[src/rtl/ahb_pkg.sv]
// Shared AHB-Lite encodings and the default-slave state type for the slave router.
package ahb_pkg;

  typedef enum logic [1:0] {
    HT_IDLE   = 2'b00,
    HT_BUSY   = 2'b01,
    HT_NONSEQ = 2'b10,
    HT_SEQ    = 2'b11
  } htrans_e;

  typedef enum logic {
    HR_OKAY  = 1'b0,
    HR_ERROR = 1'b1
  } hresp_e;

  typedef enum logic [1:0] {
    DS_IDLE = 2'b00,
    DS_ERR1 = 2'b01,
    DS_ERR2 = 2'b10
  } ds_state_e;

  // NONSEQ and SEQ are the only transfer types that need a data-phase response.
  function automatic logic trans_active(input logic [1:0] t);
    return (t == HT_NONSEQ) || (t == HT_SEQ);
  endfunction

endpackage

[src/rtl/ahb_default_slave.sv]
// Default slave for unmapped or decode-disabled accesses: answers every active
// transfer with the two-cycle ERROR response; IDLE/BUSY get a zero-wait OKAY.
module ahb_default_slave
  import ahb_pkg::*;
(
  input  logic       clk,
  input  logic       rst,
  input  logic       dsel,
  input  logic [1:0] htrans,
  input  logic       hready,
  output logic       hreadyout,
  output logic       hresp
);

  ds_state_e state;
  logic      accept;

  assign accept = dsel && trans_active(htrans) && hready;

  // Outputs are registered next to the state so they already match it.
  always_ff @(posedge clk or posedge rst) begin
    if (rst) begin
      state     <= DS_IDLE;
      hreadyout <= 1'b1;
      hresp     <= HR_OKAY;
    end else begin
      case (state)
        DS_IDLE: begin
          if (accept) begin
            state     <= DS_ERR1;
            hreadyout <= 1'b0;
            hresp     <= HR_ERROR;
          end
        end
        DS_ERR1: begin
          state     <= DS_ERR2;
          hreadyout <= 1'b1;
          hresp     <= HR_ERROR;
        end
        DS_ERR2: begin
          if (accept) begin
            state     <= DS_ERR1;
            hreadyout <= 1'b0;
            hresp     <= HR_ERROR;
          end else begin
            state     <= DS_IDLE;
            hreadyout <= 1'b1;
            hresp     <= HR_OKAY;
          end
        end
        default: begin
          state     <= DS_IDLE;
          hreadyout <= 1'b1;
          hresp     <= HR_OKAY;
        end
      endcase
    end
  end

endmodule

[src/rtl/ahb_slave_router.sv]
// AHB-Lite slave-side router: address-phase region decode, registered
// data-phase select and response/read-data mux, with a built-in default slave.
module ahb_slave_router
  import ahb_pkg::*;
#(
  parameter int ADDR_W  = 32,
  parameter int DATA_W  = 32,
  parameter int NUM_SLV = 2,
  parameter logic [NUM_SLV*ADDR_W-1:0] SLV_BASE = {32'h4000_0000, 32'h2000_0000},
  parameter logic [NUM_SLV*ADDR_W-1:0] SLV_MASK = {32'hF000_0000, 32'hFF80_0000}
) (
  input  logic                      HCLK,
  input  logic                      HRESET,
  input  logic                      EN,
  input  logic [ADDR_W-1:0]         HADDR,
  input  logic [1:0]                HTRANS,
  output logic [NUM_SLV-1:0]        HSEL,
  input  logic [NUM_SLV-1:0]        HREADYOUT_S,
  input  logic [NUM_SLV-1:0]        HRESP_S,
  input  logic [NUM_SLV*DATA_W-1:0] HRDATA_S,
  output logic                      HREADY,
  output logic                      HRESP,
  output logic [DATA_W-1:0]         HRDATA
);

  localparam logic [NUM_SLV:0] DP_DEF = {1'b1, {NUM_SLV{1'b0}}};

  logic [NUM_SLV-1:0] hit;
  logic               dsel;
  logic [NUM_SLV:0]   dp_sel;
  logic               ds_ready;
  logic               ds_resp;

  for (genvar i = 0; i < NUM_SLV; i++) begin : g_dec
    assign hit[i] = (HADDR & SLV_MASK[i*ADDR_W +: ADDR_W]) ==
                    (SLV_BASE[i*ADDR_W +: ADDR_W] & SLV_MASK[i*ADDR_W +: ADDR_W]);
  end

  // Walk from the top down so the lowest-index hit is the one left standing.
  always_comb begin
    HSEL = '0;
    if (EN) begin
      for (int i = NUM_SLV - 1; i >= 0; i--) begin
        if (hit[i]) begin
          HSEL    = '0;
          HSEL[i] = 1'b1;
        end
      end
    end
  end

  assign dsel = ~|HSEL;

  always_ff @(posedge HCLK or posedge HRESET) begin
    if (HRESET)      dp_sel <= DP_DEF;
    else if (HREADY) dp_sel <= {dsel, HSEL};
  end

  ahb_default_slave u_dflt (
    .clk       (HCLK),
    .rst       (HRESET),
    .dsel      (dsel),
    .htrans    (HTRANS),
    .hready    (HREADY),
    .hreadyout (ds_ready),
    .hresp     (ds_resp)
  );

  // dp_sel is one-hot, so an AND-OR mux is enough.
  always_comb begin
    HREADY = dp_sel[NUM_SLV] & ds_ready;
    HRESP  = dp_sel[NUM_SLV] & ds_resp;
    HRDATA = '0;
    for (int i = 0; i < NUM_SLV; i++) begin
      HREADY = HREADY | (dp_sel[i] & HREADYOUT_S[i]);
      HRESP  = HRESP  | (dp_sel[i] & HRESP_S[i]);
      HRDATA = HRDATA | ({DATA_W{dp_sel[i]}} & HRDATA_S[i*DATA_W +: DATA_W]);
    end
  end

endmodule

[config.mk]
export PLATFORM = asap7
export DESIGN_NAME = ahb_slave_router
export DESIGN_NICKNAME = d
export VERILOG_FILES = /design/src/rtl/ahb_pkg.sv /design/src/rtl/ahb_default_slave.sv /design/src/rtl/ahb_slave_router.sv
export SDC_FILE = /design/constraint.sdc
export NUM_CORES = 1
export LEC_CHECK = 0
export BUFFER_PORTS_ARGS = -buffer_cell BUFx2_ASAP7_75t_R
export CAP_MARGIN = 0
export CORE_ASPECT_RATIO = 0.5
export CORE_MARGIN = 2
export CORE_UTILIZATION = 31
export CORNER = BC
export DETAILED_ROUTE_END_ITERATION = 7
export HOLD_SLACK_MARGIN = 15.0
export PLACE_DENSITY = 0.87
export SYNTH_ARGS = -nofsm -noshare
export SYNTH_HDL_FRONTEND = slang
export SYNTH_HIERARCHICAL = 1
export SYNTH_MINIMUM_KEEP_SIZE = 0
export SYNTH_SLANG_ARGS = --single-unit
[constraint.sdc]
# times in ps, capacitances in fF
create_clock -name HCLK -period 500 [get_ports HCLK]
set_clock_uncertainty 20 [all_clocks]
set_input_delay 75 -clock HCLK [delete_from_list [all_inputs] [get_ports HCLK]]
set_output_delay 75 -clock HCLK [all_outputs]
set_load 3 [all_outputs]
==> run_results.csv, run 1 <==
group,metric,value,unit
outcome,outcome,"finished clean",
placed_design,post-dp-hpwl,473,um
clock_tree,cts_tree,"done",
timing,clock.fmax,3.68,GHz
synth,synthDominantCellAreaShare,42.0,%
synth,ys_warn_count,33,
synth,post-synth-top-area-cell,"AO22x1",
power_and_ir_drop,ir_drop,1.66,mV
clock_tree,clkSinkCount,7,
die,die-area,98.2,um2
clock_tree,clk_pin_slew,11,ps
power_and_ir_drop,intPower,106,uW
placed_design,dpl-instance-area,19.2,um2
synth,syn_area_per_cell,0.129,um2
die,die_y,8.08,um
global_route,overflow,0,
clock_tree,htreeDepth,1,
critical_path,worstPathRequired,405,ps
critical_path,cp_num_buf_inv,2,
run,max_cap_viol_count,0,
synth,ys_ff_latch,7,
power_and_ir_drop,p_leak,0.00975,uW
power_and_ir_drop,power.total,189,uW
timing,worst_pin_slew,67.6,ps
clock_tree,post_cts_resized,0,
timing,slew_viol_final,0,
clock_tree,cts_hold_buf,0,
drt,firstDrtPassIters,2,
final_layout,syn2layout_area_growth,89.3,%
placed_design,portBuffers,116,
power_and_ir_drop,power_frac_comb,70.5,%
final_layout,design_area,19.5,um2
timing,setup_tns,0,ps
critical_path,arrival,177,ps
drt,wl_per_cell,2.33,um
final_layout,fillers,172,
power_and_ir_drop,seqPwrFrac,19.8,%
critical_path,cp_top_family,"simple AND/OR/NAND/NOR gates",
synth,async_reset_ff_share,100,%
synth,synthDistinctLibCells,20,
synth,ys_top_cells_by_area,"AO22x1, DFFASRHQNx1, BUFx2",
drt,drt_iter0_drc,48,
global_route,grt_pass1_vias,1385,
synth,syn-cell-area,10.3,um2
critical_path,critPathLaunchType,"input port",
critical_path,crit_fanout,4,
clock_tree,numCtsBuffers,3,
critical_path,cp-end-kind,"output pin",
drt,vias_per_cell,6.17,
global_route,grt_usage,6.38,%
die,coreArea,30.6,um2
clock_tree,postCtsSetupBuffers,0,
timing,finalHoldViolCount,0,
timing,relSlewSlack,78.9,%
power_and_ir_drop,switching_share,44.1,%
power_and_ir_drop,p_clk_share,9.7,%
drt,drt_wl_total,527,um
die,start_util,33.7,%
clock_tree,clk_latency,27,ps
critical_path,crit_path_cell_trace,"BUFx2 > OR4x1 > OR4x1 > NOR2x2 > BUFx2",
synth,ys_seq_area_share,25.7,%
timing,finalCriticalPeriod,272,ps
final_layout,drive_above_1_share,66.2,%
final_layout,diodes,0,
timing,rsz0062_at_grt,"false",
final_layout,fin_nets,304,
timing,finalSetupViolCount,0,
worst_hold_path,hold_class,"reg -> reg",
die,io_pins,141,
synth,ys.flop_type,"DFFASRHQNx1",
critical_path,crit_type,"in -> out",
clock_tree,clk_path_buf_depth,2,
global_route,grt_max_degree,36,
timing,period_share,54.3,%
die,num_rows,14,
critical_path,slowest_stage,"OR4x1",
drt,remaining_drc_errors,0,
drt,drtAntennaViolNets,0,
placed_design,gp_congestion,0.546,
power_and_ir_drop,switchingPower,83.5,uW
clock_tree,cts_root_buf,"BUFx2",
die,dieWidth,12.2,um
power_and_ir_drop,p_per_area,9690,nW/um2
critical_path,critPathMaxStageDelay,32,ps
global_route,grt_pass1_wl,787,um
synth,synthCells,80,
drt,dr_total_vias,1394,
==> worst paths after layout <==
kind | startpoint | end | slack (ps) | cells after the start
max | HADDR[25] | HSEL[0] | 228 | 5
min | dp_sel[2]$_DFFE_PP1P_ | dp_sel[2]$_DFFE_PP1P_ | 20 | 1
max reg2reg | dp_sel[0]$_DFFE_PP0P_ | u_dflt/hresp$_DFFE_PP0P_ | 296 | 4
min reg2reg | dp_sel[2]$_DFFE_PP1P_ | dp_sel[2]$_DFFE_PP1P_ | 20 | 1
max in group asynchronous | HRESET | u_dflt/hreadyout$_DFFE_PP1P_ | 408 | 2
min in group asynchronous | HRESET | dp_sel[1]$_DFFE_PP0P_ | 27 | 2
==> routing by layer <==
metal  track usage [%]  wire (um)  part of all wire, %
M2                10.4        146                   28
M3                10.6        201                   38
M4                3.87         75                   14
M5                7.27        102                   19
M6                   0          0                    0
M7                   0          0                    0
==> registers in the layout, indices dropped and copies added, names as in the netlist <==
signal,cells
u_dflt/state,2
dp_sel,3
u_dflt/hresp,1
u_dflt/hreadyout,1
==> cell usage after synthesis (2+ instances only) <==
cell and n:
AO22x1 33, INVx1 10, DFFASRHQNx1 7, BUFx2 6
NOR2x1 3, AO21x2 2, AO222x2 2, INVx2 2
NAND2x1 2, OR4x1 2, TIEHIx1 2
==> layout make-up <==
class	count	area, um2	share of cell area [%]
tie	7	0.306	1.57
inverter	12	0.554	2.84
timing repair buffer	116	8.46	43.3
multi-input combinational	52	6.43	33.0
clock buffer	4	0.292	1.49
tap	28	0.816	4.19
sequential	7	2.65	13.6
==> through the flow <==
stage / util [%] / worst slack [ps] / hold slack (ps) / cells
finish: 63.7 / 228 / 20.2 / 226
detailed placement: 62.8 / 229 / 19.9 / 222
CTS: 63.7 / 228 / 20.0 / 226
global route: 63.7 / 222 / 21.3 / 226
global placement: 62.8 / 229 / 18.9 / 222
floorplan: - / 259 / 17.3 / 85
==> cells in the final DEF (no fill, tap or decap), types with 2 or more instances in the layout <==
cell and n:
INVx2 2, NAND2x1 2, OR4x1 2, INVx1 10, AO222x2 2, DFFASRHQNx1 7, BUFx2 120, AO22x1 33
AO21x2 2, TIEHIx1 7, NOR2x1 3
==> logic make-up (layout without fill, tap and decap cells) <==
| family | after synthesis | after routing | synth area share (%) |
|---|---|---|---|
| AND/OR/NAND/NOR | 13 | 13 | 12.6 |
| buffers and inverters | 19 | 132 | 11.0 |
| AO/OA/AOI/OAI | 39 | 39 | 49.8 |
| flip-flops | 7 | 7 | 25.7 |
| other | 2 | 7 | 0.849 |
==> power groups by stage <==
stage / combinational, uW / clock, uW / sequential [uW]
CTS: 135 / 18.5 / 37.5
floorplan: 92.5 / 0 / 37.1
finish: 133 / 18.3 / 37.5
global route: 139 / 19.7 / 38.0
detailed placement: 135 / 0 / 38.0
global placement: 134 / 0 / 37.6
(Power assumes the default switching activity.)
==> run 2, diff against run 1 <==
--- a/config.mk
+++ b/config.mk
@@ -9,11 +9,11 @@
 export CAP_MARGIN = 0
 export CORE_ASPECT_RATIO = 0.5
 export CORE_MARGIN = 2
-export CORE_UTILIZATION = 31
+export CORE_UTILIZATION = 29
 export CORNER = BC
 export DETAILED_ROUTE_END_ITERATION = 7
 export HOLD_SLACK_MARGIN = 15.0
-export PLACE_DENSITY = 0.87
+export PLACE_DENSITY = 0.82
 export SYNTH_ARGS = -nofsm -noshare
 export SYNTH_HDL_FRONTEND = slang
 export SYNTH_HIERARCHICAL = 1
==> constraint.sdc (replaced) <==
# times in ps, capacitances in fF
create_clock -name HCLK -period 275 [get_ports HCLK]
set_clock_uncertainty 20 [all_clocks]
set_input_delay 41.25 -clock HCLK [delete_from_list [all_inputs] [get_ports HCLK]]
set_output_delay 41.25 -clock HCLK [all_outputs]
set_load 3 [all_outputs]
==> run 2 against run 1 <==
- worst hold slack worse by 2.5 ps
- clock-buffer cell count unchanged
- core utilization down 5.3 points
- setup slack worse by 190 ps
- sequential share of layout area down 0.19 points
- critical path depth down 2
- via count down 0.57%
- clock power up 79%
- critical endpoint is now HREADY
==> run_results.csv, run 2 (synthesis gave the netlist of run 1 again) <==
group,metric,value,unit
placed_design,gp_congestion,0.543,
die,die_y,8.22,um
drt,remaining_drc_errors,0,
timing,finalSetupViolCount,0,
critical_path,crit_type,"reg -> out",
clock_tree,clk_pin_slew,11,ps
drt,drtAntennaViolNets,0,
final_layout,multi_input_area,6.43,um2
clock_tree,htreeDepth,1,
drt,wl_per_cell,2.25,um
die,coreArea,33.9,um2
final_layout,diodes,0,
clock_tree,cts_root_buf,"BUFx2",
global_route,grt_pass1_wl,752,um
drt,wl_m3,189,um
timing,finalCriticalPeriod,235,ps
final_layout,mostFrequentLayoutCells,"BUFx2, AO22x1, INVx1",
critical_path,cp-end-kind,"output pin",
timing,slew_viol_final,0,
critical_path,r2r-start,"dp_sel[0]$_DFFE_PP0P_",
timing,rsz0062_at_grt,"false",
clock_tree,cts_tree,"done",
drt,dr_wl_m4,72,um
clock_tree,clkSinkCount,7,
drt,vias_per_cell,6.00,
final_layout,fin_cells,231,
drt,dr_total_vias,1386,
die,start_util,30.4,%
drt,wl_m2,149,um
critical_path,critPathLaunchType,"flop",
critical_path,reg2reg_to,"u_dflt/hresp$_DFFE_PP0P_",
timing,fin_ws,40.0,ps
global_route,grt_pass1_vias,1397,
placed_design,pre_cts_slack,70.2,ps
final_layout,top_register,"dp_sel",
power_and_ir_drop,power.total,344,uW
final_layout,fin_nets,307,
clock_tree,numCtsBuffers,3,
critical_path,worstPathRequired,214,ps
placed_design,dp_cells,224,
global_route,grt_usage,5.91,%
critical_path,ff2ff_setup_slack,72,ps
global_route,overflow,0,
critical_path,crit_path_end,"HREADY",
worst_hold_path,hold_class,"in -> reg",
timing,finalHoldViolCount,0,
timing,period_share,85.4,%
outcome,outcome,"finished clean",
die,die-area,102,um2
global_route,grt_max_degree,36,
drt,drt_wl_total,519,um
run,max_cap_viol_count,0,
critical_path,crit_fanout,35,
final_layout,fillers,208,
critical_path,ff2ff_path_depth,4,
final_layout,syn2layout_area_growth,91.9,%
clock_tree,clk_path_buf_depth,2,
final_layout,largest_register_ffs,3,
power_and_ir_drop,ir_drop,3.06,mV
timing,clock.fmax,4.26,GHz
clock_tree,clk_latency,27,ps
placed_design,portBuffers,116,
timing,worst_pin_slew,78.8,ps
die,io_pins,141,
die,num_rows,15,
drt,firstDrtPassIters,3,
critical_path,startpoint,"dp_sel[0]$_DFFE_PP0P_",
placed_design,post-dp-hpwl,464,um
final_layout,final_common_cell,"BUFx2",
power_and_ir_drop,p_leak,0.00988,uW
final_layout,regArea,2.65,um2
drt,drt_iter0_drc,76,
timing,setup_tns,0,ps
final_layout,drive_above_1_share,66.7,%
final_layout,top_regs,"dp_sel (3), u_dflt/state (2)",
die,dieWidth,12.4,um
critical_path,arrival,174,ps
power_and_ir_drop,p_per_area,17400,nW/um2
timing,relSlewSlack,75.4,%
[run 2: cell type report]
type / instances / area share [%]
inverters: 12 / 2.80
multi-input cells: 52 / 32.5
flip-flops and latches: 7 / 13.4
tie cells: 7 / 1.55
well taps: 30 / 4.42
clock buffers: 4 / 1.47
repair buffers: 119 / 43.8
[run 2: repair_timing]
| action | in CTS | in global routing |
|---|---|---|
| hold buffers | 3 | 0 |
| hold endpoints to repair | 8 | 0 |
| endpoints found under the setup margin | 0 | 0 |
| setup buffers | 0 | 0 |
| gates resized for setup | 0 | 0 |
[run 2: critical path: stages, from the launching register on]
cell	delay, ps
DFFASRHQNx1	46
INVx2	30
AO222x2	46
BUFx2	22
[run 2: how the worst min path moves through the flow]
stage,startpoint,endpoint,slack [ps],depth (start not counted)
2_1_floorplan,HRESET,dp_sel[2]$_DFFE_PP1P_,13,1
3_3_place_gp,dp_sel[2]$_DFFE_PP1P_,dp_sel[2]$_DFFE_PP1P_,19,1
3_5_place_dp,dp_sel[2]$_DFFE_PP1P_,dp_sel[2]$_DFFE_PP1P_,19,1
4_1_cts,HTRANS[1],u_dflt/state[0]$_DFFE_PP0P_,17,3
5_1_grt,HTRANS[1],u_dflt/state[0]$_DFFE_PP0P_,17,3
6_report,HTRANS[1],u_dflt/state[0]$_DFFE_PP0P_,18,3
[run 2: power by group]
part	leakage, uW	switching [uW]	internal (uW)	total (uW)
logic	0.00891	126	117	243
registers	0.000796	11.3	56.9	68.2
clock network	0.000174	13.6	19.1	32.8
[run 2: metal layers]
| layer | share of wire, % | GRT usage, % |
|---|---|---|
| M2 | 29 | 9.57 |
| M3 | 36 | 9.53 |
| M4 | 14 | 3.66 |
| M5 | 21 | 7.21 |
| M6 | 0 | 0 |
| M7 | 0 | 0 |
[run 2: stage by stage]
stage	hold slack [ps]	util, %	area [um2]
after floorplan	13.2	-	10.5
after global placement	18.9	56.9	19.3
after detailed placement	19.0	56.9	19.3
after CTS	17.3	58.4	19.8
after global routing	16.6	58.4	19.8
final	17.8	58.4	19.8
==> run 3, diff against run 2 <==
--- a/config.mk
+++ b/config.mk
@@ -5,15 +5,16 @@
 export SDC_FILE = /design/constraint.sdc
 export NUM_CORES = 1
 export LEC_CHECK = 0
-export BUFFER_PORTS_ARGS = -buffer_cell BUFx2_ASAP7_75t_R
 export CAP_MARGIN = 0
-export CORE_ASPECT_RATIO = 0.5
 export CORE_MARGIN = 2
-export CORE_UTILIZATION = 29
+export CORE_UTILIZATION = 42
 export CORNER = BC
 export DETAILED_ROUTE_END_ITERATION = 7
+export DONT_BUFFER_PORTS = 1
+export GPL_ROUTABILITY_DRIVEN = 0
+export GPL_TIMING_DRIVEN = 0
 export HOLD_SLACK_MARGIN = 15.0
-export PLACE_DENSITY = 0.82
+export PLACE_DENSITY = 0.6
 export SYNTH_ARGS = -nofsm -noshare
 export SYNTH_HDL_FRONTEND = slang
 export SYNTH_HIERARCHICAL = 1
==> run 3 against run 2 <==
- combinational power decreased by 24%
- power decreased by 17%
- final cell count decreased by 44%
- clock power increased by 1%
- core utilization decreased by 3.1 points
- via count decreased by 30%
- worst hold slack got worse by 0.69 ps
- sequential power about the same
- register-to-register slack improved by 20 ps
- sequential cell count unchanged
- clock-buffer cell count unchanged
- cell area decreased by 38%
- critical path type unchanged
- largest cell class is now multi-input combinational cells
==> run_results.csv, run 3 (synthesis gave the netlist of run 1 again) <==
group,metric,value,unit
drt,dr_total_vias,969,
placed_design,dpl-instance-area,11.5,um2
drt,drt_wl_total,436,um
final_layout,syn2layout_area_growth,19.5,%
final_layout,mostFrequentLayoutCells,"AO22x1, BUFx2, INVx1",
clock_tree,clk_path_buf_depth,2,
drt,vias_per_cell,7.45,
die,num_rows,17,
die,start_util,46.2,%
power_and_ir_drop,p_per_area,23300,nW/um2
final_layout,fillers,126,
placed_design,portBuffers,0,
critical_path,worstPathRequired,214,ps
final_layout,drive_above_1_share,30.2,%
run,max_cap_viol_count,0,
final_layout,largest_register_ffs,3,
drt,wl_per_cell,3.35,um
global_route,grt_pass1_vias,988,
timing,finalCriticalPeriod,203,ps
global_route,grt_pass1_wl,608,um
clock_tree,post_cts_resized,0,
final_layout,diodes,0,
clock_tree,cts_root_buf,"BUFx2",
final_layout,top_register,"dp_sel",
die,die-area,80.2,um2
drt,wl_m2,113,um
timing,worst_pin_slew,33.1,ps
clock_tree,clkSinkCount,7,
die,io_pins,141,
placed_design,post-dp-hpwl,402,um
drt,remaining_drc_errors,0,
die,die_y,8.95,um
clock_tree,postCtsSetupBuffers,0,
drt,firstDrtPassIters,2,
drt,dr_wl_m4,106,um
clock_tree,clk_latency,27,ps
clock_tree,numCtsBuffers,3,
die,coreArea,22.3,um2
outcome,outcome,"finished clean",
global_route,overflow,0,
global_route,grt_max_degree,11,
final_layout,design_area,12.3,um2
timing,setup_tns,0,ps
clock_tree,htreeDepth,1,
die,dieWidth,8.95,um
clock_tree,clk_pin_slew,11,ps
critical_path,critPathMaxStageDelay,47,ps
power_and_ir_drop,p_leak,0.00515,uW
timing,relSlewSlack,89.7,%
drt,drt_iter0_drc,4,
timing,clock.fmax,4.93,GHz
worst_hold_path,hold_class,"in -> async",
critical_path,cp-end-kind,"output pin",
critical_path,crit_type,"reg -> out",
critical_path,cp_num_buf_inv,2,
global_route,grt_usage,6.08,%
critical_path,crit_fanout,10,
timing,period_share,73.7,%
final_layout,fin_nets,202,
critical_path,crit_path_cell_trace,"INVx2 > BUFx2 > AO22x1",
power_and_ir_drop,ir_drop,5.98,mV
critical_path,slowest_stage,"DFFASRHQNx1",
final_layout,top_regs,"dp_sel (3), u_dflt/state (2)",
critical_path,cp_top_family,"flip-flops",
clock_tree,cts_tree,"done",
timing,rsz0062_at_grt,"false",
final_layout,final_common_cell,"AO22x1",
timing,finalSetupViolCount,0,
timing,finalHoldViolCount,0,
drt,drtAntennaViolNets,0,
drt,wl_m3,148,um
critical_path,critPathLaunchType,"flop",
critical_path,arrival,142,ps
timing,slew_viol_final,0,
-- run 3: changes by cell type in the layout (fill, tap and decap cells not counted) --
cell,before,now
BUFx2,123,17
BUFx6f,0,1
-- run 3: stage by stage --
stage	total power (uW)	std cells	hold WS, ps	worst slack (ps)	util [%]
floorplan	236	85	13.2	91.7	-
global placement	252	119	15.1	87.4	51.6
detailed placement	253	119	15.4	86.4	51.6
CTS	290	130	15.9	71.5	55.2
global route	300	130	16.4	64.8	55.2
finish	287	130	17.1	72.2	55.2
-- run 3: layout make-up --
type / count / area, um2 / area share, %
Multi-Input combinational cell: 52 / 6.43 / 52.2
Sequential cell: 7 / 2.65 / 21.5
Tap cell: 34 / 0.991 / 8.05
Buffer: 7 / 0.583 / 4.73
Inverter: 12 / 0.554 / 4.50
Timing Repair Buffer: 7 / 0.510 / 4.14
Tie cell: 7 / 0.306 / 2.49
Clock buffer: 4 / 0.292 / 2.37
-- run 3: path summary, 6_finish.rpt --
check | start | to | slack (ps) | cells past startpoint
max | dp_sel[0]$_DFFE_PP0P_ | HRDATA[1] | 72 | 3
min | HRESET | dp_sel[0]$_DFFE_PP0P_ | 17 | 4
max reg2reg | dp_sel[0]$_DFFE_PP0P_ | u_dflt/state[0]$_DFFE_PP0P_ | 92 | 5
min reg2reg | dp_sel[2]$_DFFE_PP1P_ | dp_sel[2]$_DFFE_PP1P_ | 20 | 1
max in group asynchronous | HRESET | u_dflt/hreadyout$_DFFE_PP1P_ | 192 | 4
min in group HCLK | HADDR[31] | dp_sel[1]$_DFFE_PP0P_ | 17 | 3
-- run 3: power by group --
group          total [uW]  switching [uW]  internal [uW]  leakage [uW]
logic                 185             112           73.0       0.00418
registers            68.1            11.2           56.9      0.000796
clock network        33.2            14.1           19.1      0.000174
total                 287             138            149       0.00515
-- run 3: worst reg2reg max path, stage by stage (launching register included) --
cell,delay (ps)
DFFASRHQNx1,47
INVx2,17
AO222x2,25
BUFx6f,16
AND4x2,31
BUFx2,15
-- run 3: what timing repair did --
action / in CTS / in global routing
endpoints found under the hold margin: 10 / 0
hold buffers: 7 / 0
setup endpoints to repair: 0 / 0
-- run 3: layer usage --
metal	share of wire [%]	global-route usage (%)	vias to the layer above
M1	-	-	333
M2	26	10.5	431
M3	34	9.42	142
M4	24	5.79	63
M5	15	5.02	0
M6	0	0	0
M7	0	0	-
